Note: the PDK is modified. The flow below ran on IHP SG13G2 with a modified .lib file, in which the cells' delays, pin capacitances and power were randomly rescaled. The results are therefore not those of the original IHP SG13G2. The other PDK files (.lef, .gds, wire RC) are unchanged.

### src/rtl/pipeline_ctrl_pkg.sv
// Shared types and helpers for the RV32I pipeline hazard controller.
package pipeline_ctrl_pkg;

    typedef enum logic [1:0] {
        FWD_RF = 2'd0,
        FWD_W  = 2'd1,
        FWD_M  = 2'd2
    } fwd_sel_t;

    typedef enum logic {
        RUN,
        MEM_WAIT
    } ctrl_state_t;

    localparam logic [4:0] REG_X0 = 5'd0;

    // M is younger than W, so its value wins when both write the same register.
    function automatic fwd_sel_t fwd_select(
        input logic [4:0] rs,
        input logic [4:0] wr_addr_m,
        input logic       reg_wr_en_m,
        input logic [4:0] wr_addr_w,
        input logic       reg_wr_en_w
    );
        if (rs != REG_X0 && reg_wr_en_m && rs == wr_addr_m) return FWD_M;
        if (rs != REG_X0 && reg_wr_en_w && rs == wr_addr_w) return FWD_W;
        return FWD_RF;
    endfunction

endpackage

### src/rtl/forwarding_unit.sv
// Operand bypass selection for the two E-stage source registers.
module forwarding_unit
    import pipeline_ctrl_pkg::*;
(
    input  logic [4:0] rs1_addr_e_i,
    input  logic [4:0] rs2_addr_e_i,
    input  logic [4:0] wr_addr_m_i,
    input  logic [4:0] wr_addr_w_i,
    input  logic       reg_wr_en_m_i,
    input  logic       reg_wr_en_w_i,
    output fwd_sel_t   fwd_a_e_o,
    output fwd_sel_t   fwd_b_e_o
);

    always_comb begin
        fwd_a_e_o = fwd_select(rs1_addr_e_i, wr_addr_m_i, reg_wr_en_m_i, wr_addr_w_i, reg_wr_en_w_i);
        fwd_b_e_o = fwd_select(rs2_addr_e_i, wr_addr_m_i, reg_wr_en_m_i, wr_addr_w_i, reg_wr_en_w_i);
    end

endmodule

### src/rtl/pipeline_hazard_ctrl.sv
// Stall/flush/forward sequencer for the 5-stage pipe, with a bounded wait on data memory.
// Handshake: the pipe is frozen while mem_req_m_i is high and mem_ack_i is low; ack releases it that cycle.
module pipeline_hazard_ctrl
    import pipeline_ctrl_pkg::*;
#(
    parameter int MEM_TIMEOUT = 64,
    parameter int CNT_W       = 16
) (
    input  logic             clk_i,
    input  logic             rst_i,
    input  logic [4:0]       rs1_addr_d_i,
    input  logic [4:0]       rs2_addr_d_i,
    input  logic [4:0]       rs1_addr_e_i,
    input  logic [4:0]       rs2_addr_e_i,
    input  logic [4:0]       wr_addr_e_i,
    input  logic [4:0]       wr_addr_m_i,
    input  logic [4:0]       wr_addr_w_i,
    input  logic             reg_wr_en_m_i,
    input  logic             reg_wr_en_w_i,
    input  logic             result_src_e_i,
    input  logic             pc_src_e_i,
    input  logic             mem_req_m_i,
    input  logic             mem_ack_i,
    output fwd_sel_t         fwd_a_e_o,
    output fwd_sel_t         fwd_b_e_o,
    output logic             stall_f_o,
    output logic             stall_d_o,
    output logic             stall_e_o,
    output logic             stall_m_o,
    output logic             flush_d_o,
    output logic             flush_e_o,
    output logic             bubble_w_o,
    output logic             mem_err_o,
    output logic [CNT_W-1:0] stall_cnt_o,
    output ctrl_state_t      state_o
);

    localparam int                WAIT_W    = $clog2(MEM_TIMEOUT);
    localparam logic [WAIT_W-1:0] WAIT_LAST = WAIT_W'(MEM_TIMEOUT - 1);

    ctrl_state_t       state;
    logic [WAIT_W-1:0] wait_cnt;
    logic              mem_hold;
    logic              lw_stall;
    logic              any_stall;

    forwarding_unit u_fwd (
        .rs1_addr_e_i  (rs1_addr_e_i),
        .rs2_addr_e_i  (rs2_addr_e_i),
        .wr_addr_m_i   (wr_addr_m_i),
        .wr_addr_w_i   (wr_addr_w_i),
        .reg_wr_en_m_i (reg_wr_en_m_i),
        .reg_wr_en_w_i (reg_wr_en_w_i),
        .fwd_a_e_o     (fwd_a_e_o),
        .fwd_b_e_o     (fwd_b_e_o)
    );

    assign mem_hold  = mem_req_m_i && !mem_ack_i;
    assign lw_stall  = result_src_e_i && (wr_addr_e_i != REG_X0) &&
                       ((rs1_addr_d_i == wr_addr_e_i) || (rs2_addr_d_i == wr_addr_e_i));
    assign any_stall = stall_f_o | stall_d_o | stall_e_o | stall_m_o;
    assign state_o   = state;

    // A memory hold freezes E, so a branch or load-use seen now is simply re-seen after release.
    always_comb begin
        stall_f_o  = 1'b0;
        stall_d_o  = 1'b0;
        stall_e_o  = 1'b0;
        stall_m_o  = 1'b0;
        flush_d_o  = 1'b0;
        flush_e_o  = 1'b0;
        bubble_w_o = 1'b0;
        if (rst_i) begin
            flush_d_o = 1'b1;
            flush_e_o = 1'b1;
        end else if (mem_hold) begin
            stall_f_o  = 1'b1;
            stall_d_o  = 1'b1;
            stall_e_o  = 1'b1;
            stall_m_o  = 1'b1;
            bubble_w_o = 1'b1;
        end else if (pc_src_e_i) begin
            flush_d_o = 1'b1;
            flush_e_o = 1'b1;
        end else if (lw_stall) begin
            stall_f_o = 1'b1;
            stall_d_o = 1'b1;
            flush_e_o = 1'b1;
        end
    end

    always_ff @(posedge clk_i or posedge rst_i) begin
        if (rst_i) begin
            state       <= RUN;
            wait_cnt    <= '0;
            mem_err_o   <= 1'b0;
            stall_cnt_o <= '0;
        end else begin
            if (any_stall && stall_cnt_o != '1) stall_cnt_o <= stall_cnt_o + 1'b1;
            case (state)
                RUN: begin
                    if (mem_hold) begin
                        state    <= MEM_WAIT;
                        wait_cnt <= '0;
                    end
                end
                MEM_WAIT: begin
                    if (mem_ack_i) begin
                        state <= RUN;
                    end else if (wait_cnt == WAIT_LAST) begin
                        mem_err_o <= 1'b1;
                    end else begin
                        wait_cnt <= wait_cnt + 1'b1;
                    end
                end
                default: state <= RUN;
            endcase
        end
    end

endmodule

### config.mk
export PLATFORM = ihp-sg13g2
export DESIGN_NAME = pipeline_hazard_ctrl
export DESIGN_NICKNAME = d
export VERILOG_FILES = /design/src/rtl/pipeline_ctrl_pkg.sv /design/src/rtl/forwarding_unit.sv /design/src/rtl/pipeline_hazard_ctrl.sv
export SDC_FILE = /design/constraint.sdc
export NUM_CORES = 1
export LEC_CHECK = 0
export ABC_CLOCK_PERIOD_IN_PS = 3350
export BUFFER_PORTS_ARGS = -buffer_cell sg13g2_buf_1
export CORE_ASPECT_RATIO = 1.2
export CORE_MARGIN = 20
export CORE_UTILIZATION = 50
export DETAILED_ROUTE_END_ITERATION = 7
export LIB_FILES = /design/modified/sg13g2_stdcell_typ_1p20V_25C.lib
export PLACE_DENSITY = 0.84
export SLEW_MARGIN = 40
export SYNTH_ARGS = -nofsm -noshare
export SYNTH_HDL_FRONTEND = slang
export SYNTH_SLANG_ARGS = --single-unit
export TNS_END_PERCENT = 100
### constraint.sdc
create_clock -name clk_i -period 3.35 [get_ports clk_i]
set_input_delay 0.5025 -clock clk_i [delete_from_list [all_inputs] [get_ports clk_i]]
set_output_delay 0.5025 -clock clk_i [all_outputs]
set_load 0.1 [all_outputs]
### ihp-sg13g2_excerpts/config.mk
# Excerpt of ihp-sg13g2/config.mk
# A value set with ?= is a default, which the design's own settings replace.
export DONT_USE_CELLS += \
sg13g2_lgcp_1 \
sg13g2_sighold \
sg13g2_slgcp_1 \
sg13g2_dfrbp_2
export MIN_ROUTING_LAYER    ?= Metal2
export MAX_ROUTING_LAYER    ?= Metal5
### ihp-sg13g2_excerpts/tech.lef
# Excerpt of ihp-sg13g2/lef/sg13g2_tech.lef
LAYER Metal2
  TYPE ROUTING ;
  DIRECTION VERTICAL ;
  PITCH 0.48 ;
  WIDTH 0.20 ;
END Metal2
LAYER Metal3
  TYPE ROUTING ;
  DIRECTION HORIZONTAL ;
  PITCH 0.42 ;
  WIDTH 0.20 ;
END Metal3
LAYER Metal4
  TYPE ROUTING ;
  DIRECTION VERTICAL ;
  PITCH 0.48 ;
  WIDTH 0.20 ;
END Metal4
LAYER Metal5
  TYPE ROUTING ;
  DIRECTION HORIZONTAL ;
  PITCH 0.42 ;
  WIDTH 0.20 ;
END Metal5
# Excerpt of ihp-sg13g2/lef/sg13g2_stdcell.lef
SITE CoreSite
  CLASS CORE ;
  SIZE 0.48 BY 3.78 ;
END CoreSite
### ihp-sg13g2_excerpts/setRC.tcl
# Excerpt of ihp-sg13g2/setRC.tcl
# Resistance in kohm and capacitance in pF, per um of wire. Final timing uses extracted values instead.
set_layer_rc -layer Metal2 -resistance 2.53519E-03 -capacitance 1.69121E-04
set_layer_rc -layer Metal3 -resistance 1.54329E-03 -capacitance 1.82832E-04
set_layer_rc -layer Metal4 -resistance 6.31424E-04 -capacitance 1.66454E-04
set_layer_rc -layer Metal5 -resistance 6.84051E-04 -capacitance 8.57431E-05
set_wire_rc -signal -resistance 2.07259E-03 -capacitance 1.73072E-04
set_wire_rc -clock -resistance 2.48603E-03 -capacitance 1.44812E-04
### ihp-sg13g2_excerpts/modified/cells.lib
/* modified .lib (not the original values) */
/* Excerpt of the modified library that the flow read. It holds, for a selection of cell families,
   the type with the most instances after synthesis (run 1). It also covers part of the worst setup
   path after layout (run 1). Delay tables are given for some arcs of that path, cut to the rows and
   columns near its slews and loads. Of an arc's conditions, only those that set its delay on the
   path are kept. The other tables are samples, cut to their first index points. Other cells,
   attributes and tables are omitted. */
/* /design/modified/sg13g2_stdcell_typ_1p20V_25C.lib (modified) */
library (sg13g2_stdcell_typ_1p20V_25C) {
  delay_model : table_lookup;
  capacitive_load_unit (1,pf);
  leakage_power_unit : "1pW";
  time_unit : "1ns";
  voltage_unit : "1V";
  nom_voltage : 1.2;
  power_lut_template (POWER_7x7ds1) {
    variable_1 : input_transition_time;
    variable_2 : total_output_net_capacitance;
  }
  lu_table_template (TIMING_DELAY_7x7ds1) {
    variable_1 : input_net_transition;
    variable_2 : total_output_net_capacitance;
  }
  power_lut_template (passive_POWER_7x1ds1) {
    variable_1 : input_transition_time;
  }
  cell (sg13g2_a21oi_1) {
    area : 9.072;
    cell_leakage_power : 131.649;
    pin (Y) {
      direction : "output";
      function : "!((A1*A2)+B1)";
    }
    pin (A1) {
      direction : "input";
      capacitance : 0.00274267;
    }
    pin (A2) {
      direction : "input";
      capacitance : 0.00277504;
    }
    pin (B1) {
      direction : "input";
      capacitance : 0.00261924;
    }
  }
  cell (sg13g2_a22oi_1) {
    area : 10.8486;
    pin (Y) {
      direction : "output";
      function : "!((A1*A2)+(B1*B2))";
      timing () {
        related_pin : "A1";
        timing_sense : negative_unate;
        timing_type : combinational;
        when : "(A2 * B1)";
        cell_fall (TIMING_DELAY_7x7ds1) {
          index_1 ("0.174, 0.3294, 0.6408");
          index_2 ("0.001, 0.0234");
          values ( \
            "0.134089, 0.304575", \
            "0.173978, 0.387556", \
            "0.229707, 0.512027" \
          );
        }
      }
    }
    pin (A1) {
      direction : "input";
      capacitance : 0.00282429;
    }
    pin (A2) {
      direction : "input";
      capacitance : 0.00281708;
    }
    pin (B1) {
      direction : "input";
      capacitance : 0.00276446;
    }
    pin (B2) {
      direction : "input";
      capacitance : 0.002744;
    }
  }
  cell (sg13g2_and2_1) {
    area : 9.072;
    cell_leakage_power : 149.995;
    pin (X) {
      direction : "output";
      function : "(A*B)";
      timing () {
        related_pin : "A";
        timing_sense : positive_unate;
        timing_type : combinational;
        cell_rise (TIMING_DELAY_7x7ds1) {
          index_1 ("0.0186, 0.0966, 0.174");
          index_2 ("0.001, 0.0234");
          values ( \
            "0.0961314, 0.195869", \
            "0.142806, 0.243955", \
            "0.173436, 0.275783" \
          );
        }
      }
    }
    pin (A) {
      direction : "input";
      capacitance : 0.00213575;
    }
    pin (B) {
      direction : "input";
      capacitance : 0.00213034;
    }
  }
  cell (sg13g2_buf_1) {
    area : 7.2576;
    cell_leakage_power : 133.484;
    pin (X) {
      direction : "output";
      function : "A";
      timing () {
        related_pin : "A";
        timing_sense : positive_unate;
        timing_type : combinational;
        cell_fall (TIMING_DELAY_7x7ds1) {
          index_1 ("0.0186, 0.0966, 0.174");
          index_2 ("0.001, 0.0234");
          values ( \
            "0.0848443, 0.173705", \
            "0.137625, 0.228839", \
            "0.169728, 0.263177" \
          );
        }
      }
    }
    pin (A) {
      direction : "input";
      capacitance : 0.00208232;
    }
  }
  cell (sg13g2_buf_8) {
    area : 23.5872;
    pin (X) {
      direction : "output";
      function : "A";
      timing () {
        related_pin : "A";
        timing_sense : positive_unate;
        timing_type : combinational;
        cell_rise (TIMING_DELAY_7x7ds1) {
          index_1 ("0.0966, 0.174");
          index_2 ("0.001, 0.1872");
          values ( \
            "0.150822, 0.269989", \
            "0.190424, 0.312752" \
          );
        }
      }
    }
    pin (A) {
      direction : "input";
      capacitance : 0.00788052;
    }
  }
  cell (sg13g2_dfrbpq_1) {
    area : 48.9888;
    cell_leakage_power : 433.939;
    pin (Q) {
      direction : "output";
      function : "IQ";
      timing () {
        related_pin : "CLK";
        timing_sense : non_unate;
        timing_type : rising_edge;
        cell_rise (TIMING_DELAY_7x7ds1) {
          index_1 ("0.0186, 0.0966");
          index_2 ("0.001, 0.0234, 0.039");
          values ( \
            "0.181322, 0.257005, 0.307252", \
            "0.224904, 0.301254, 0.351635" \
          );
        }
      }
    }
    pin (CLK) {
      direction : "input";
      capacitance : 0.00326822;
      internal_power () {
        rise_power (passive_POWER_7x1ds1) {
          index_1 ("0.0186, 0.0966, 0.174");
          values ( \
            "0.00762229, 0.00735574, 0.00737396" \
          );
        }
      }
    }
    pin (D) {
      direction : "input";
      capacitance : 0.00167515;
    }
    pin (RESET_B) {
      direction : "input";
      capacitance : 0.00600226;
    }
    ff (IQ,IQN) {
      clear : "RESET_B'";
      clocked_on : "CLK";
      next_state : "D";
    }
  }
  cell (sg13g2_inv_1) {
    area : 5.4432;
    cell_leakage_power : 61.1131;
    pin (Y) {
      direction : "output";
      function : "!(A)";
      timing () {
        related_pin : "A";
        timing_sense : negative_unate;
        timing_type : combinational;
        cell_rise (TIMING_DELAY_7x7ds1) {
          index_1 ("0.0186, 0.0966");
          index_2 ("0.001, 0.0234");
          values ( \
            "0.0326979, 0.134986", \
            "0.0633351, 0.202533" \
          );
        }
      }
    }
    pin (A) {
      direction : "input";
      capacitance : 0.00312552;
    }
  }
  cell (sg13g2_mux2_1) {
    area : 18.144;
    cell_leakage_power : 302.997;
    pin (X) {
      direction : "output";
      function : "(!S*A0)+(S*A1)";
      timing () {
        related_pin : "A0";
        timing_sense : positive_unate;
        timing_type : combinational;
        cell_rise (TIMING_DELAY_7x7ds1) {
          index_1 ("0.0186, 0.0966, 0.174");
          index_2 ("0.001, 0.0234");
          values ( \
            "0.122865, 0.232691", \
            "0.178094, 0.288438", \
            "0.215678, 0.327411" \
          );
        }
      }
    }
    pin (A0) {
      direction : "input";
      capacitance : 0.00236347;
    }
    pin (A1) {
      direction : "input";
      capacitance : 0.00245192;
    }
    pin (S) {
      direction : "input";
      capacitance : 0.00429276;
    }
  }
  cell (sg13g2_nand3_1) {
    area : 9.072;
    cell_leakage_power : 80.21;
    pin (Y) {
      direction : "output";
      function : "!(A*B*C)";
      timing () {
        related_pin : "A";
        timing_sense : negative_unate;
        timing_type : combinational;
        cell_rise (TIMING_DELAY_7x7ds1) {
          index_1 ("0.0186, 0.0966");
          index_2 ("0.001, 0.0234");
          values ( \
            "0.0507248, 0.176987", \
            "0.0976025, 0.262089" \
          );
        }
      }
      internal_power () {
        related_pin : "C";
        rise_power (POWER_7x7ds1) {
          index_1 ("0.0186, 0.0966");
          index_2 ("0.001, 0.0234");
          values ( \
            "0.0022818, 0.00229337", \
            "0.00207582, 0.00218985" \
          );
        }
      }
    }
    pin (A) {
      direction : "input";
      capacitance : 0.00270698;
    }
    pin (B) {
      direction : "input";
      capacitance : 0.00282892;
    }
    pin (C) {
      direction : "input";
      capacitance : 0.00280042;
    }
  }
  cell (sg13g2_nor3_1) {
    area : 9.072;
    pin (Y) {
      direction : "output";
      function : "!(A+B+C)";
      timing () {
        related_pin : "A";
        timing_sense : negative_unate;
        timing_type : combinational;
        cell_rise (TIMING_DELAY_7x7ds1) {
          index_1 ("0.0966, 0.174, 0.3294");
          index_2 ("0.001, 0.0234");
          values ( \
            "0.202633, 0.599908", \
            "0.233385, 0.642872", \
            "0.274485, 0.72076" \
          );
        }
      }
    }
    pin (A) {
      direction : "input";
      capacitance : 0.00270988;
    }
    pin (B) {
      direction : "input";
      capacitance : 0.00272003;
    }
    pin (C) {
      direction : "input";
      capacitance : 0.00260888;
    }
  }
  cell (sg13g2_nor4_1) {
    area : 10.8864;
    cell_leakage_power : 73.8237;
    pin (Y) {
      direction : "output";
      function : "!(A+B+C+D)";
    }
    pin (A) {
      direction : "input";
      capacitance : 0.00268807;
    }
    pin (B) {
      direction : "input";
      capacitance : 0.0027027;
    }
    pin (C) {
      direction : "input";
      capacitance : 0.0026751;
    }
    pin (D) {
      direction : "input";
      capacitance : 0.00254933;
    }
  }
  cell (sg13g2_o21ai_1) {
    area : 9.072;
    cell_leakage_power : 89.9144;
    pin (Y) {
      direction : "output";
      function : "!((A1+A2)*B1)";
      timing () {
        related_pin : "A2";
        timing_sense : negative_unate;
        timing_type : combinational;
        cell_rise (TIMING_DELAY_7x7ds1) {
          index_1 ("0.0186, 0.0966, 0.174");
          index_2 ("0.001, 0.0234");
          values ( \
            "0.111119, 0.411092", \
            "0.167005, 0.478785", \
            "0.20623, 0.54491" \
          );
        }
      }
    }
    pin (A1) {
      direction : "input";
      capacitance : 0.00330412;
    }
    pin (A2) {
      direction : "input";
      capacitance : 0.00327379;
    }
    pin (B1) {
      direction : "input";
      capacitance : 0.00314544;
    }
  }
  cell (sg13g2_or2_1) {
    area : 9.072;
    cell_leakage_power : 95.3628;
    pin (X) {
      direction : "output";
      function : "(A+B)";
      timing () {
        related_pin : "A";
        timing_sense : positive_unate;
        timing_type : combinational;
        cell_rise (TIMING_DELAY_7x7ds1) {
          index_1 ("0.0186, 0.0966");
          index_2 ("0.001, 0.0234");
          values ( \
            "0.0772224, 0.167607", \
            "0.128137, 0.219238" \
          );
        }
      }
    }
    pin (A) {
      direction : "input";
      capacitance : 0.0025675;
    }
    pin (B) {
      direction : "input";
      capacitance : 0.002389;
    }
  }
  cell (sg13g2_xnor2_1) {
    area : 14.5152;
    cell_leakage_power : 140.232;
    pin (Y) {
      direction : "output";
      function : "!(A^B)";
      internal_power () {
        related_pin : "B";
        rise_power (POWER_7x7ds1) {
          index_1 ("0.0186, 0.0966, 0.174");
          index_2 ("0.001, 0.0234");
          values ( \
            "0.00588645, 0.00586198", \
            "0.00563693, 0.00575359", \
            "0.00564106, 0.0057639" \
          );
        }
      }
    }
    pin (A) {
      direction : "input";
      capacitance : 0.0059591;
    }
    pin (B) {
      direction : "input";
      capacitance : 0.00539361;
    }
  }
  cell (sg13g2_xor2_1) {
    area : 14.5152;
    pin (X) {
      direction : "output";
      function : "(A^B)";
      timing () {
        related_pin : "A";
        timing_sense : positive_unate;
        timing_type : combinational;
        when : "!B";
        cell_fall (TIMING_DELAY_7x7ds1) {
          index_1 ("0.0186, 0.0966, 0.174");
          index_2 ("0.001, 0.0234");
          values ( \
            "0.165672, 0.281969", \
            "0.22034, 0.338554", \
            "0.257083, 0.378573" \
          );
        }
      }
    }
    pin (A) {
      direction : "input";
      capacitance : 0.00608999;
    }
    pin (B) {
      direction : "input";
      capacitance : 0.00544375;
    }
  }
}
# results with the modified .lib
The excerpt's cells in the synthesized netlist (run 1)

Cells by type:

| cell type       | count | area (sq um) |
|---|---|---|
| xnor2_1         | 29    | 420.9 |
| dfrbpq_1        | 24    | 1175.7 |
| xor2_1          | 15    | 217.7 |
| nand3_1         | 13    | 117.9 |
| inv_1           | 10    | 54.4 |
| nor4_1          | 7     | 76.2 |
| o21ai_1         | 7     | 63.5 |
| and2_1          | 6     | 54.4 |
| buf_1           | 6     | 43.5 |
| a21oi_1         | 5     | 45.4 |
| a22oi_1         | 4     | 43.4 |
| nor3_1          | 4     | 36.3 |
| mux2_1          | 2     | 36.3 |
| or2_1           | 1     | 9.1 |
| other types (9) | 42    | 404.6 |
| total           | 175   | 2799.5 |

Slew, load and delay along the final worst setup path (run 1)

With extracted wires. A load is pins plus wire; the timer also models wire resistance, so a delay can differ from the table's value at that load.

Path kind: input -> output
Input arrival: 0.5025 ns

Arcs:

| cell type | timing arc | edges        | input wire delay (ns) | input slew (ns) | output load (pF) | cell delay (ns) |
|---|---|---|---|---|---|---|
| buf_1     | A -> X     | fall -> fall | 0.0000                | 0.0001          | 0.0176           | 0.1377 |
| xor2_1    | A -> X     | fall -> fall | 0.0001                | 0.1002          | 0.0055           | 0.2460 |
| nor3_1    | A -> Y     | fall -> rise | 0.0001                | 0.1179          | 0.0045           | 0.2734 |
| a22oi_1   | A1 -> Y    | rise -> fall | 0.0000                | 0.2173          | 0.0120           | 0.2348 |
| o21ai_1   | A2 -> Y    | fall -> rise | 0.0001                | 0.1692          | 0.0063           | 0.2831 |
| buf_2     | A -> X     | rise -> rise | 0.0001                | 0.2255          | 0.0309           | 0.2856 |
| buf_1     | A -> X     | rise -> rise | 0.0005                | 0.1235          | 0.0176           | 0.2245 |
| buf_8     | A -> X     | rise -> rise | 0.0001                | 0.1298          | 0.1037           | 0.2331 |

Arrival: 2.4236 ns
Data required time: 2.8475 ns
Slack: 0.4239 ns

# results with the modified .lib
==> results by group, run 1 <==
Status
  – Status: finished, final reports clean

Synth
  – Mean post-synth cell area: 16.0 um^2
  – Synth area leader: dfrbpq_1
  – Syn Std Cell Area: 2800 um^2
  – Post-synthesis register bit count: 24
  – Top cells by count, synth: 29 x xnor2_1, 24 x dfrbpq_1, 15 x xor2_1, 13 x nand3_1, 11 x nand2_1
  – Most used DFF post-synth: dfrbpq_1
  – Net Count, Synth: approximately 220
  – Most frequent cell after synthesis: xnor2_1
  – Post-synthesis sequential area ratio: 0.420
  – Cells after synthesis: 175
  – Ranking of synthesized cells by area: dfrbpq_1 42%, xnor2_1 15%, xor2_1 7.8%, nand3_1 4.2%, nand4_1 3.5%
  – Share of the synthesized area in the top cell type: 0.420
  – Ys Warns: 1
  – Netlist cell types: 23

Route
  – Via count: 1434
  – Remaining DRCs: 0
  – Via density per instance: 5.60
  – DR iter-0 viols: 52
  – Final WL: 5.93 mm
  – Pre-antenna DRT Iters: 4
  – Post-DRT Antenna Nets: 0
  – DR WL Metal3: about 2.7 mm
  – Wl on Metal2: between 3 and 4 mm
  – Wire length per cell: roughly 23 um
  – Routed length on Metal4: 112 um

Clock network
  – Post-CTS Setup Inserts: 0
  – CTS Buffer Depth: 2
  – Num CTS Buffers: 5
  – CTS resizes: 0
  – Reg clk slew, reported paths: 0.07 ns
  – CTS H-tree depth: 2
  – Cts hold-fix bufs: 0
  – Worst-skew pair later-pin latency: 0.33 ns
  – Clock Sinks: 24
  – Clock root cell: buf_4
  – CTS tree: built

Critical path
  – CP Data Required Time: 2.85 ns
  – Register-to-register setup slack: between 0.5 and 0.6 ns
  – R2r endpoint: stall_cnt_o[10]
  – Critical Path Fanout Max: 7
  – Worst Setup Start Kind: input port
  – Worst reg2reg path startpoint: stall_cnt_o[1]
  – Worst setup path endpoint: stall_d_o
  – Worst reg2reg path depth: 6
  – Crit path kind: input port to output pin
  – CP Capture Type: output pin
  – WP data arrival: 2.42 ns
  – CP Launch Point: wr_addr_e_i[4]

Power and ir drop
  – Pwr dens: between 150 and 200 nW/um^2
  – Maximum vdd drop: 0.00181 V
  – Overall power: 627 uW
  – Static leakage: around 0.13 uW

Floorplan
  – DIE HEIGHT: 122 um
  – # rows: 20
  – Well Taps: 0
  – Die Wd: 108 um
  – Core Area: 5120 um^2
  – Starting density of the core: 0.547
  – DIE AREA: approximately 13000 um^2
  – Boundary Pins: 72

Place
  – Port Buffers: 71
  – Pre-CTS setup slack: 0.212 ns
  – RD Place Congestion: a little under 0.6
  – Post-DP HPWL: around 5.1 mm

Finish
  – Area of the multi-input gates: 1580 um^2
  – Share of layout cells above drive strength 1: 0.0938
  – N_diodes: 0
  – Fillers: 251
  – Area Overhead vs Synth: 26.7%
  – Nets: between 300 and 400
  – Register Area: about 1200 um^2

STA
  – Slew Viols, Final: 0
  – Achievable clock frequency: 342 MHz
  – Max-fanout violation count: 0
  – Hold Fails Final Rpt: 0
  – Crit share post-route: 0.873
  – Clk_skew: 0.00591 ns
  – Minimum clock period: 2.93 ns
  – RSZ-0062 raised after global routing: false
  – Actual slew at the worst max-slew pin: 0.691 ns
  – PnR worst setup slack: 0.424 ns
  – Setup TNS: 0 ns
  – Slew headroom: 0.724
  – Endpoints failing setup: 0

Flow run
  – Max-Cap Viols: 0

Global route
  – Largest net degree at the start of global routing: 9
  – Initial antenna violation count: 0
  – GRT Total Usage: 0.0643
  – GRT overflow: 0
  – First-pass GRT wire length: 9.17 mm
  – Vias in the first global route: 1423

Worst hold path
  – Hold Path Class: flip-flop to flip-flop
cell families (layout without fill, tap and decap cells):
group,Yosys count,after routing,share of synthesized area
AO/OA/AOI/OAI,16,16,0.0544
XOR/XNOR,44,44,0.228
buffers and inverters,16,97,0.0350
flip-flops,24,24,0.420
multiplexers,2,2,0.0130
AND/OR/NAND/NOR,73,73,0.250
worst min-delay path by stage:
stage	start	endpoint	slack [ns]	cells after the start
after floorplan	wait_cnt[2]	wait_cnt[2]	0.38	2
after CTS	mem_err_o	mem_err_o	0.41	2
after global routing	stall_cnt_o[3]	stall_cnt_o[3]	0.44	1
after global placement	mem_err_o	mem_err_o	0.38	2
after detailed placement	mem_err_o	mem_err_o	0.39	2
final	mem_err_o	mem_err_o	0.41	2
critical path, stage by stage:
cell     delay [ns]
buf_1          0.14
xor2_1         0.25
nor3_1         0.27
a22oi_1        0.23
o21ai_1        0.28
buf_2          0.29
buf_1          0.22
buf_8          0.23
layer usage:
metal / part of all wire / GRT usage / vias up
Metal5: 0 / 0 / -
Metal4: 0.019 / 0 / 0
Metal3: 0.45 / 0.0979 / 24
Metal2: 0.53 / 0.171 / 623
Metal1: - / - / 787
through the flow:
stage	hold slack, ns	cells	util	area, um^2
6_report	0.407	256	0.693	3550
5_1_grt	0.442	256	0.693	3550
4_1_cts	0.411	252	0.687	3520
3_5_place_dp	0.386	247	0.673	3440
3_3_place_gp	0.382	247	0.673	3440
2_1_floorplan	0.382	175	-	2850
placed cells by master, fill, tap and decap left out, types with 5 or more instances in the layout:
master,instances
a21oi_1,5
and2_1,6
buf_1,74
buf_4,5
dfrbpq_1,24
inv_1,10
nand2_1,11
nand3_1,13
nand4_1,9
nor2_1,5
o21ai_1,7
xnor2_1,29
xor2_1,15
final cells by class:
class                   count  share of cell area
repair buffers             82               0.188
clock buffers               5              0.0205
inverters                  10              0.0153
flip-flops and latches     24               0.331
multi-input cells         135               0.445
flip-flops by register name (all words and copies together), names as in the netlist:
| signal | count |
|---|---|
| stall_cnt_o | 16 |
| wait_cnt | 6 |
| mem_err_o | 1 |
| state_o | 1 |
power by group:
group | switching (uW) | internal (uW)
sequential | 23.3 | 297
clock | 60.5 | 42.2
combinational | 160 | 44.7
total | 244 | 384
Note: power is estimated with default switching activity, not from simulation.
==> run 2: changes to the inputs <==
--- a/config.mk
+++ b/config.mk
@@ -9,10 +9,10 @@
 export BUFFER_PORTS_ARGS = -buffer_cell sg13g2_buf_1
 export CORE_ASPECT_RATIO = 1.2
 export CORE_MARGIN = 20
-export CORE_UTILIZATION = 50
+export CORE_UTILIZATION = 40
 export DETAILED_ROUTE_END_ITERATION = 7
 export LIB_FILES = /design/modified/sg13g2_stdcell_typ_1p20V_25C.lib
-export PLACE_DENSITY = 0.84
+export PLACE_DENSITY = 0.68
 export SLEW_MARGIN = 40
 export SYNTH_ARGS = -nofsm -noshare
 export SYNTH_HDL_FRONTEND = slang
# results with the modified .lib
==> run 2 against run 1 <==
Effect of this change: utilization down 16 points; critical path depth down 2; first-iteration DRC count down 15%; clock power about the same; wire length up 2.1%; combinational power about the same; highest routed layer unchanged.
==> results by group, run 2 (synthesis results as in run 1) <==
Status
  – Status: finished, final reports clean (unchanged)

Power and ir drop
  – Overall power: 629 uW (was 627 uW)
  – Pwr dens: 179 nW/um^2 (was 177 nW/um^2)
  – Static leakage: 0.238 uW (was 0.131 uW)
  – Maximum vdd drop: 0.00150 V (was 0.00181 V)

Finish
  – Max reg flops: 16 (unchanged)
  – Cell area after layout: 3520 um^2 (was 3550 um^2)
  – Final Non-Filler Cells: 253 (was 256)
  – Most common cell after layout, fill and taps aside: buf_1 (unchanged)
  – Core Util, Final: 0.534 (was 0.693)
  – Most flops, register: stall_cnt_o (unchanged)
  – Nets: 298 (was 301)
  – N_diodes: 0 (unchanged)
  – Largest registers: stall_cnt_o (16), wait_cnt (6) (unchanged)
  – Commonest cells after routing, fill and taps aside: 72 x buf_1, 29 x xnor2_1, 24 x dfrbpq_1, 15 x xor2_1, 13 x nand3_1 (was 74 x buf_1, 29 x xnor2_1, 24 x dfrbpq_1, 15 x xor2_1, 13 x nand3_1)
  – Area Overhead vs Synth: 25.9% (was 26.7%)
  – Share of layout cells above drive strength 1: 0.0909 (was 0.0938)

Place
  – RD Place Congestion: 0.599 (was 0.587)
  – Post-DP HPWL: 5.29 mm (was 5.12 mm)
  – Inst Count DP: 248 (was 247)
  – Port Buffers: 71 (unchanged)
  – Placed cell area: 3450 um^2 (was 3440 um^2)

Critical path
  – CP top delay family: simple AND/OR/NAND/NOR gates (was buffers and inverters)
  – CP max-delay cell: nor2b_1 (was buf_2)
  – CP Capture Type: output pin (unchanged)
  – CP bufs+invs: 2 (was 4)
  – CP max stage delay: 0.41 ns (was 0.29 ns)
  – CP cell instances: buf_1, nor4_1, nor2b_1, nor4_2, nor4_2, buf_8 (was buf_1, xor2_1, nor3_1, a22oi_1, o21ai_1, buf_2, buf_1, buf_8)
  – Worst reg2reg path depth: 7 (was 6)
  – WP data arrival: 2.35 ns (was 2.42 ns)
  – Critical Path Fanout Max: 3 (was 7)
  – Worst Setup Start Kind: input port (unchanged)
  – Register-to-register setup slack: 0.90 ns (was 0.59 ns)
  – CP Data Required Time: 2.85 ns (about the same)
  – CP dominant cell by count: nor4_2 (was buf_1)
  – Crit path kind: input port to output pin (unchanged)
  – Crit. path cell count: 6 (was 8)

Worst hold path
  – Hold Path Class: flip-flop to flip-flop (unchanged)
  – Hold path depth: 2 (unchanged)

STA
  – RSZ-0062 raised after global routing: false (unchanged)
  – Achievable clock frequency: 351 MHz (was 342 MHz)
  – Endpoints failing setup: 0 (unchanged)
  – Hold Fails Final Rpt: 0 (unchanged)
  – Min Hold Slack: 0.415 ns (was 0.407 ns)
  – Minimum clock period: 2.85 ns (was 2.93 ns)
  – Slew Viols, Final: 0 (unchanged)
  – Slew headroom: 0.711 (was 0.724)
  – Actual slew at the worst max-slew pin: 0.726 ns (was 0.691 ns)
  – Max-fanout violation count: 0 (unchanged)
  – Clk_skew: 0.00742 ns (was 0.00591 ns)
  – Crit share post-route: 0.851 (was 0.873)

Floorplan
  – DIE AREA: 15300 um^2 (was 13200 um^2)
  – # rows: 23 (was 20)
  – Core Area: 6590 um^2 (was 5120 um^2)
  – Well Taps: 0 (unchanged)
  – Boundary Pins: 72 (unchanged)
  – DIE HEIGHT: 132 um (was 122 um)
  – Die Wd: 116 um (was 108 um)
  – Starting density of the core: 0.425 (was 0.547)

Global route
  – GRT overflow: 0 (unchanged)
  – First-pass GRT wire length: 9.18 mm (was 9.17 mm)
  – Largest net degree at the start of global routing: 9 (unchanged)
  – Vias in the first global route: 1480 (was 1423)
  – Initial antenna violation count: 0 (unchanged)
  – GRT Total Usage: 0.0542 (was 0.0643)

Route
  – Via count: 1409 (was 1434)
  – Post-DRT Antenna Nets: 0 (unchanged)
  – Remaining DRCs: 0 (unchanged)
  – Via density per instance: 5.57 (was 5.60)
  – Pre-antenna DRT Iters: 4 (unchanged)
  – Final WL: 6.05 mm (was 5.93 mm)
  – Wire length per cell: 23.9 um (was 23.2 um)
  – DR iter-0 viols: 44 (was 52)

Clock network
  – Post-CTS Setup Inserts: 0 (unchanged)
  – CTS Buffer Depth: 2 (unchanged)
  – CTS H-tree depth: 2 (unchanged)
  – Reg clk slew, reported paths: 0.08 ns (was 0.07 ns)
  – Clock root cell: buf_4 (unchanged)
  – CTS tree: built (unchanged)
  – Clock Sinks: 24 (unchanged)
  – Num CTS Buffers: 5 (unchanged)
  – CTS resizes: 0 (unchanged)
  – Worst-skew pair later-pin latency: 0.33 ns (about the same)
  – Cts hold-fix bufs: 0 (unchanged)

Flow run
  – Max-Cap Viols: 0 (unchanged)
## run 2: cell count changes in the layout (fill, tap and decap cells not counted), sizes merged
cell and delta:
buf -3
## run 2: stage by stage
step / worst slack, ns / TNS (ns)
6_report: 0.501 / 0
2_1_floorplan: -0.894 / -1.79
5_1_grt: 0.399 / 0
3_5_place_dp: 0.445 / 0
3_3_place_gp: 0.514 / 0
4_1_cts: 0.491 / 0
## run 2: per-layer routing
layer,track usage,routed length [um],part of all wire,vias to the layer above
Metal2,0.138,3370,0.56,614
Metal4,0,96,0.016,0
Metal1,-,-,-,779
Metal5,0,0,0,-
Metal3,0.0855,2590,0.43,16
## run 2: cell type report
class,instances,area (um^2)
fill,400,3070
multi-input combinational,135,1580
sequential,24,1180
timing repair buffer,79,644
clock buffer,5,72.6
inverter,10,54.4
## run 2: tightest hold or removal path, stage by stage (launching register included)
cell,delay (ns)
dfrbpq_1,0.23
inv_1,0.06
o21ai_1,0.09
## run 2: where the power goes
| group | internal [uW] | switching (uW) | total, uW |
|---|---|---|---|
| registers | 297 | 22.6 | 319 |
| clock network | 42.2 | 62.9 | 105 |
| logic | 44.3 | 160 | 205 |
| total | 383 | 246 | 629 |
## run 2: worst paths after layout
kind / endpoint / from
setup / recovery: fwd_b_e_o[0] / rs2_addr_e_i[3]
hold / removal: mem_err_o / mem_err_o
setup reg to reg: stall_cnt_o[10] / stall_cnt_o[2]
hold reg to reg: mem_err_o / mem_err_o
max in group asynchronous: wait_cnt[3] / rst_i
min in group asynchronous: stall_cnt_o[15] / rst_i
==> run 3: changes to the inputs <==
--- a/config.mk
+++ b/config.mk
@@ -5,14 +5,17 @@
 export SDC_FILE = /design/constraint.sdc
 export NUM_CORES = 1
 export LEC_CHECK = 0
+export ABC_AREA = 1
 export ABC_CLOCK_PERIOD_IN_PS = 3350
 export BUFFER_PORTS_ARGS = -buffer_cell sg13g2_buf_1
+export CELL_PAD_IN_SITES_DETAIL_PLACEMENT = 1
+export CELL_PAD_IN_SITES_GLOBAL_PLACEMENT = 1
 export CORE_ASPECT_RATIO = 1.2
 export CORE_MARGIN = 20
-export CORE_UTILIZATION = 40
+export CORE_UTILIZATION = 38
 export DETAILED_ROUTE_END_ITERATION = 7
 export LIB_FILES = /design/modified/sg13g2_stdcell_typ_1p20V_25C.lib
-export PLACE_DENSITY = 0.68
+export PLACE_DENSITY_LB_ADDON = 0.1
 export SLEW_MARGIN = 40
 export SYNTH_ARGS = -nofsm -noshare
 export SYNTH_HDL_FRONTEND = slang
# results with the modified .lib
==> run 3 against run 2 <==
Effect of this change: sequential power increased by 27%; sequential share of layout area decreased by 3.9 points; synthesized cell count increased by 23%; final cell count increased by 28%; critical path depth increased by 5; clock power increased by 14%; flip-flop and latch count unchanged; largest cell class unchanged.
==> results by group, run 3 <==
Synth
  – Top cells by count, synth: 38 x a21oi_1, 38 x inv_1, 24 x dfrbpq_1, 23 x xnor2_1, 13 x nor2_1 (was 29 x xnor2_1, 24 x dfrbpq_1, 15 x xor2_1, 13 x nand3_1, 11 x nand2_1)
  – Most used DFF post-synth: dfrbpq_1 (unchanged)
  – Net Count, Synth: 259 (was 218)
  – Ys Warns: 1 (unchanged)
  – Mean post-synth cell area: 13.9 um^2 (was 16.0 um^2)
  – Synth area leader: dfrbpq_1 (unchanged)
  – Ranking of synthesized cells by area: dfrbpq_1 39%, a21oi_1 11%, xnor2_1 11%, inv_1 6.9%, xor2_1 3.9% (was dfrbpq_1 42%, xnor2_1 15%, xor2_1 7.8%, nand3_1 4.2%, nand4_1 3.5%)
  – Share of the synthesized area in the top cell type: 0.392 (was 0.420)
  – Netlist cell types: 24 (was 23)
  – Post-synthesis sequential area ratio: 0.392 (was 0.420)
  – Post-synthesis register bit count: 24 (unchanged)
  – Cells after synthesis: 216 (was 175)
  – Syn Std Cell Area: 3000 um^2 (was 2800 um^2)

Status
  – Status: finished, final reports clean (unchanged)

Global route
  – Largest net degree at the start of global routing: 9 (unchanged)
  – Initial antenna violation count: 0 (unchanged)
  – GRT Total Usage: 0.0626 (was 0.0542)
  – Vias in the first global route: 1868 (was 1480)
  – Metal4 Usage GRT: 0 (unchanged)
  – GRT Metal2 Usage: 0.147 (was 0.138)
  – First-pass GRT wire length: 11.7 mm (was 9.18 mm)
  – Busiest grt layer: Metal2 (unchanged)
  – Metal3 global-route usage: 0.107 (was 0.0855)
  – GRT overflow: 0 (unchanged)

Route
  – Post-DRT Antenna Nets: 0 (unchanged)
  – Via count: 1777 (was 1409)
  – Wire length per cell: 23.7 um (was 23.9 um)
  – Via density per instance: 5.50 (was 5.57)
  – Final WL: 7.67 mm (was 6.05 mm)
  – DR iter-0 viols: 93 (was 44)
  – Pre-antenna DRT Iters: 4 (unchanged)
  – Remaining DRCs: 0 (unchanged)

STA
  – Slew Viols, Final: 0 (unchanged)
  – Max-fanout violation count: 0 (unchanged)
  – Minimum clock period: 3.15 ns (was 2.85 ns)
  – Slew headroom: 0.719 (was 0.711)
  – Actual slew at the worst max-slew pin: 0.704 ns (was 0.726 ns)
  – Crit share post-route: 0.941 (was 0.851)
  – PnR worst setup slack: 0.199 ns (was 0.501 ns)
  – Clk_skew: 0.00781 ns (was 0.00742 ns)
  – Min Hold Slack: 0.377 ns (was 0.415 ns)
  – Hold Fails Final Rpt: 0 (unchanged)
  – Endpoints failing setup: 0 (unchanged)
  – Achievable clock frequency: 317 MHz (was 351 MHz)
  – RSZ-0062 raised after global routing: true (was false)

Finish
  – Cell area after layout: 4020 um^2 (was 3520 um^2)
  – Nets: 365 (was 298)
  – N_diodes: 0 (unchanged)
  – Register Area: 1180 um^2 (about the same)
  – Max reg flops: 16 (unchanged)
  – Area Overhead vs Synth: 33.9% (was 25.9%)
  – Fillers: 578 (was 400)
  – Final Non-Filler Cells: 323 (was 253)
  – Area of the multi-input gates: 1660 um^2 (was 1580 um^2)
  – Most flops, register: stall_cnt_o (unchanged)
  – Share of layout cells above drive strength 1: 0.142 (was 0.0909)
  – Most common cell after layout, fill and taps aside: buf_1 (unchanged)
  – Largest registers: stall_cnt_o (16), wait_cnt (6) (unchanged)
  – Commonest cells after routing, fill and taps aside: 97 x buf_1, 36 x inv_1, 29 x a21oi_1, 23 x xnor2_1, 20 x dfrbpq_1 (was 72 x buf_1, 29 x xnor2_1, 24 x dfrbpq_1, 15 x xor2_1, 13 x nand3_1)

Critical path
  – Worst Setup Start Kind: flip-flop (was input port)
  – CP Data Required Time: 3.54 ns (was 2.85 ns)
  – Critical Path Fanout Max: 8 (was 3)
  – Crit path kind: flip-flop to flip-flop (was input port to output pin)
  – WP data arrival: 3.34 ns (was 2.35 ns)
  – CP Capture Type: flip-flop (was output pin)

Power and ir drop
  – Int Power: 515 uW (was 383 uW)
  – Sw Share: 0.523 (was 0.391)
  – Clock power frac: 0.111 (was 0.167)
  – Maximum vdd drop: 0.00207 V (was 0.00150 V)
  – Seq pwr share: 0.376 (was 0.507)
  – Combinational share of power: 0.513 (was 0.325)
  – Static leakage: 0.244 uW (was 0.238 uW)
  – Psw: 565 uW (was 246 uW)
  – Pwr dens: 269 nW/um^2 (was 179 nW/um^2)

Floorplan
  – Starting density of the core: 0.394 (was 0.425)
  – DIE AREA: 16600 um^2 (was 15300 um^2)
  – Well Taps: 0 (unchanged)
  – Boundary Pins: 72 (unchanged)
  – Core Area: 7620 um^2 (was 6590 um^2)
  – Die Wd: 121 um (was 116 um)
  – # rows: 25 (was 23)
  – DIE HEIGHT: 137 um (was 132 um)

Clock network
  – Cts hold-fix bufs: 0 (unchanged)
  – Worst-skew pair later-pin latency: 0.34 ns (was 0.33 ns)
  – CTS H-tree depth: 2 (unchanged)
  – Clock root cell: buf_4 (unchanged)
  – Num CTS Buffers: 5 (unchanged)
  – Clock Sinks: 24 (unchanged)
  – CTS tree: built (unchanged)
  – CTS Buffer Depth: 2 (unchanged)
  – Reg clk slew, reported paths: 0.08 ns (about the same)

Place
  – Port Buffers: 71 (unchanged)
  – Placed cell area: 3800 um^2 (was 3450 um^2)
  – RD Place Congestion: 0.602 (was 0.599)
  – Post-DP HPWL: 6.43 mm (was 5.29 mm)
  – Inst Count DP: 298 (was 248)
  – Pre-CTS setup slack: 0.198 ns (was 0.445 ns)

Flow run
  – Max-Cap Viols: 0 (unchanged)

Worst hold path
  – Hold Path Class: flip-flop to flip-flop (unchanged)
## run 3: changes by cell type in the layout (fill, tap and decap cells not counted), moves of 6 or more
| cell | delta |
|---|---|
| a21oi_1 | +24 |
| a21oi_2 | +11 |
| buf_1 | +25 |
| inv_1 | +26 |
| nand3_1 | -8 |
| nor2_1 | +6 |
| nor3_2 | +8 |
| xnor2_1 | -6 |
| xor2_1 | -7 |
## run 3: layout make-up
type	count	area share
clock buffers	8	0.0235
inverters	38	0.0523
multi-input cells	148	0.414
flip-flops and latches	24	0.294
repair buffers	105	0.216
## run 3: logic make-up (layout without fill, tap and decap cells)
group | Yosys count | count (layout) | share of synthesized area
and+or+nand+nor | 67 | 67 | 0.209
AOI/OAI and AO/OA | 50 | 50 | 0.161
buffers and inverters | 44 | 151 | 0.0888
xor gates and xnor gates | 31 | 31 | 0.150
DFF | 24 | 24 | 0.392
## run 3: routing by layer
layer	up-vias	share of wire	wire (um)
Metal1	954	-	-
Metal2	812	0.51	3940
Metal3	11	0.48	3650
Metal5	-	0	0
Metal4	0	0.0094	72
## run 3: power groups by stage
stage | clock, uW | sequential [uW] | combinational, uW
finish | 120 | 406 | 555
global route | 133 | 416 | 594
CTS | 123 | 408 | 545
detailed placement | 0 | 413 | 545
global placement | 0 | 411 | 539
floorplan | 0 | 658 | 191
## run 3: what timing repair did
action / in CTS / in global routing
setup buffers: 0 / 17
gates resized for setup: 0 / 1
setup endpoints to repair: 0 / 12
## run 3: worst max-delay path, stage by stage (launching register included)
cell	delay (ns)
dfrbpq_2	0.27
nand2_2	0.15
nor3_2	0.24
nand4_1	0.40
nor3_2	0.28
nand4_1	0.42
nor3_2	0.29
nand3_1	0.31
buf_2	0.29
buf_8	0.19
a21oi_1	0.12
a21oi_2	0.06
## run 3: final timing paths
path                                 from              to  slack, ns  cells after the start
min reg2reg                     mem_err_o       mem_err_o       0.38                      2
max in group asynchronous           rst_i  stall_cnt_o[3]       1.74                      4
max                        stall_cnt_o[1]  stall_cnt_o[3]       0.20                     11
min                             mem_err_o       mem_err_o       0.38                      2
max reg2reg                stall_cnt_o[1]  stall_cnt_o[3]       0.20                     11
min in group asynchronous           rst_i  stall_cnt_o[8]       0.69                      2
## run 3: stage by stage
step / TNS (ns) / power, uW / utilization
after detailed placement: 0 / 958 / 0.499
after CTS: 0 / 1080 / 0.511
after global placement: 0 / 951 / 0.499
final: 0 / 1080 / 0.528
after global routing: -0.571 / 1140 / 0.528
after floorplan: -2.99 / 849 / -
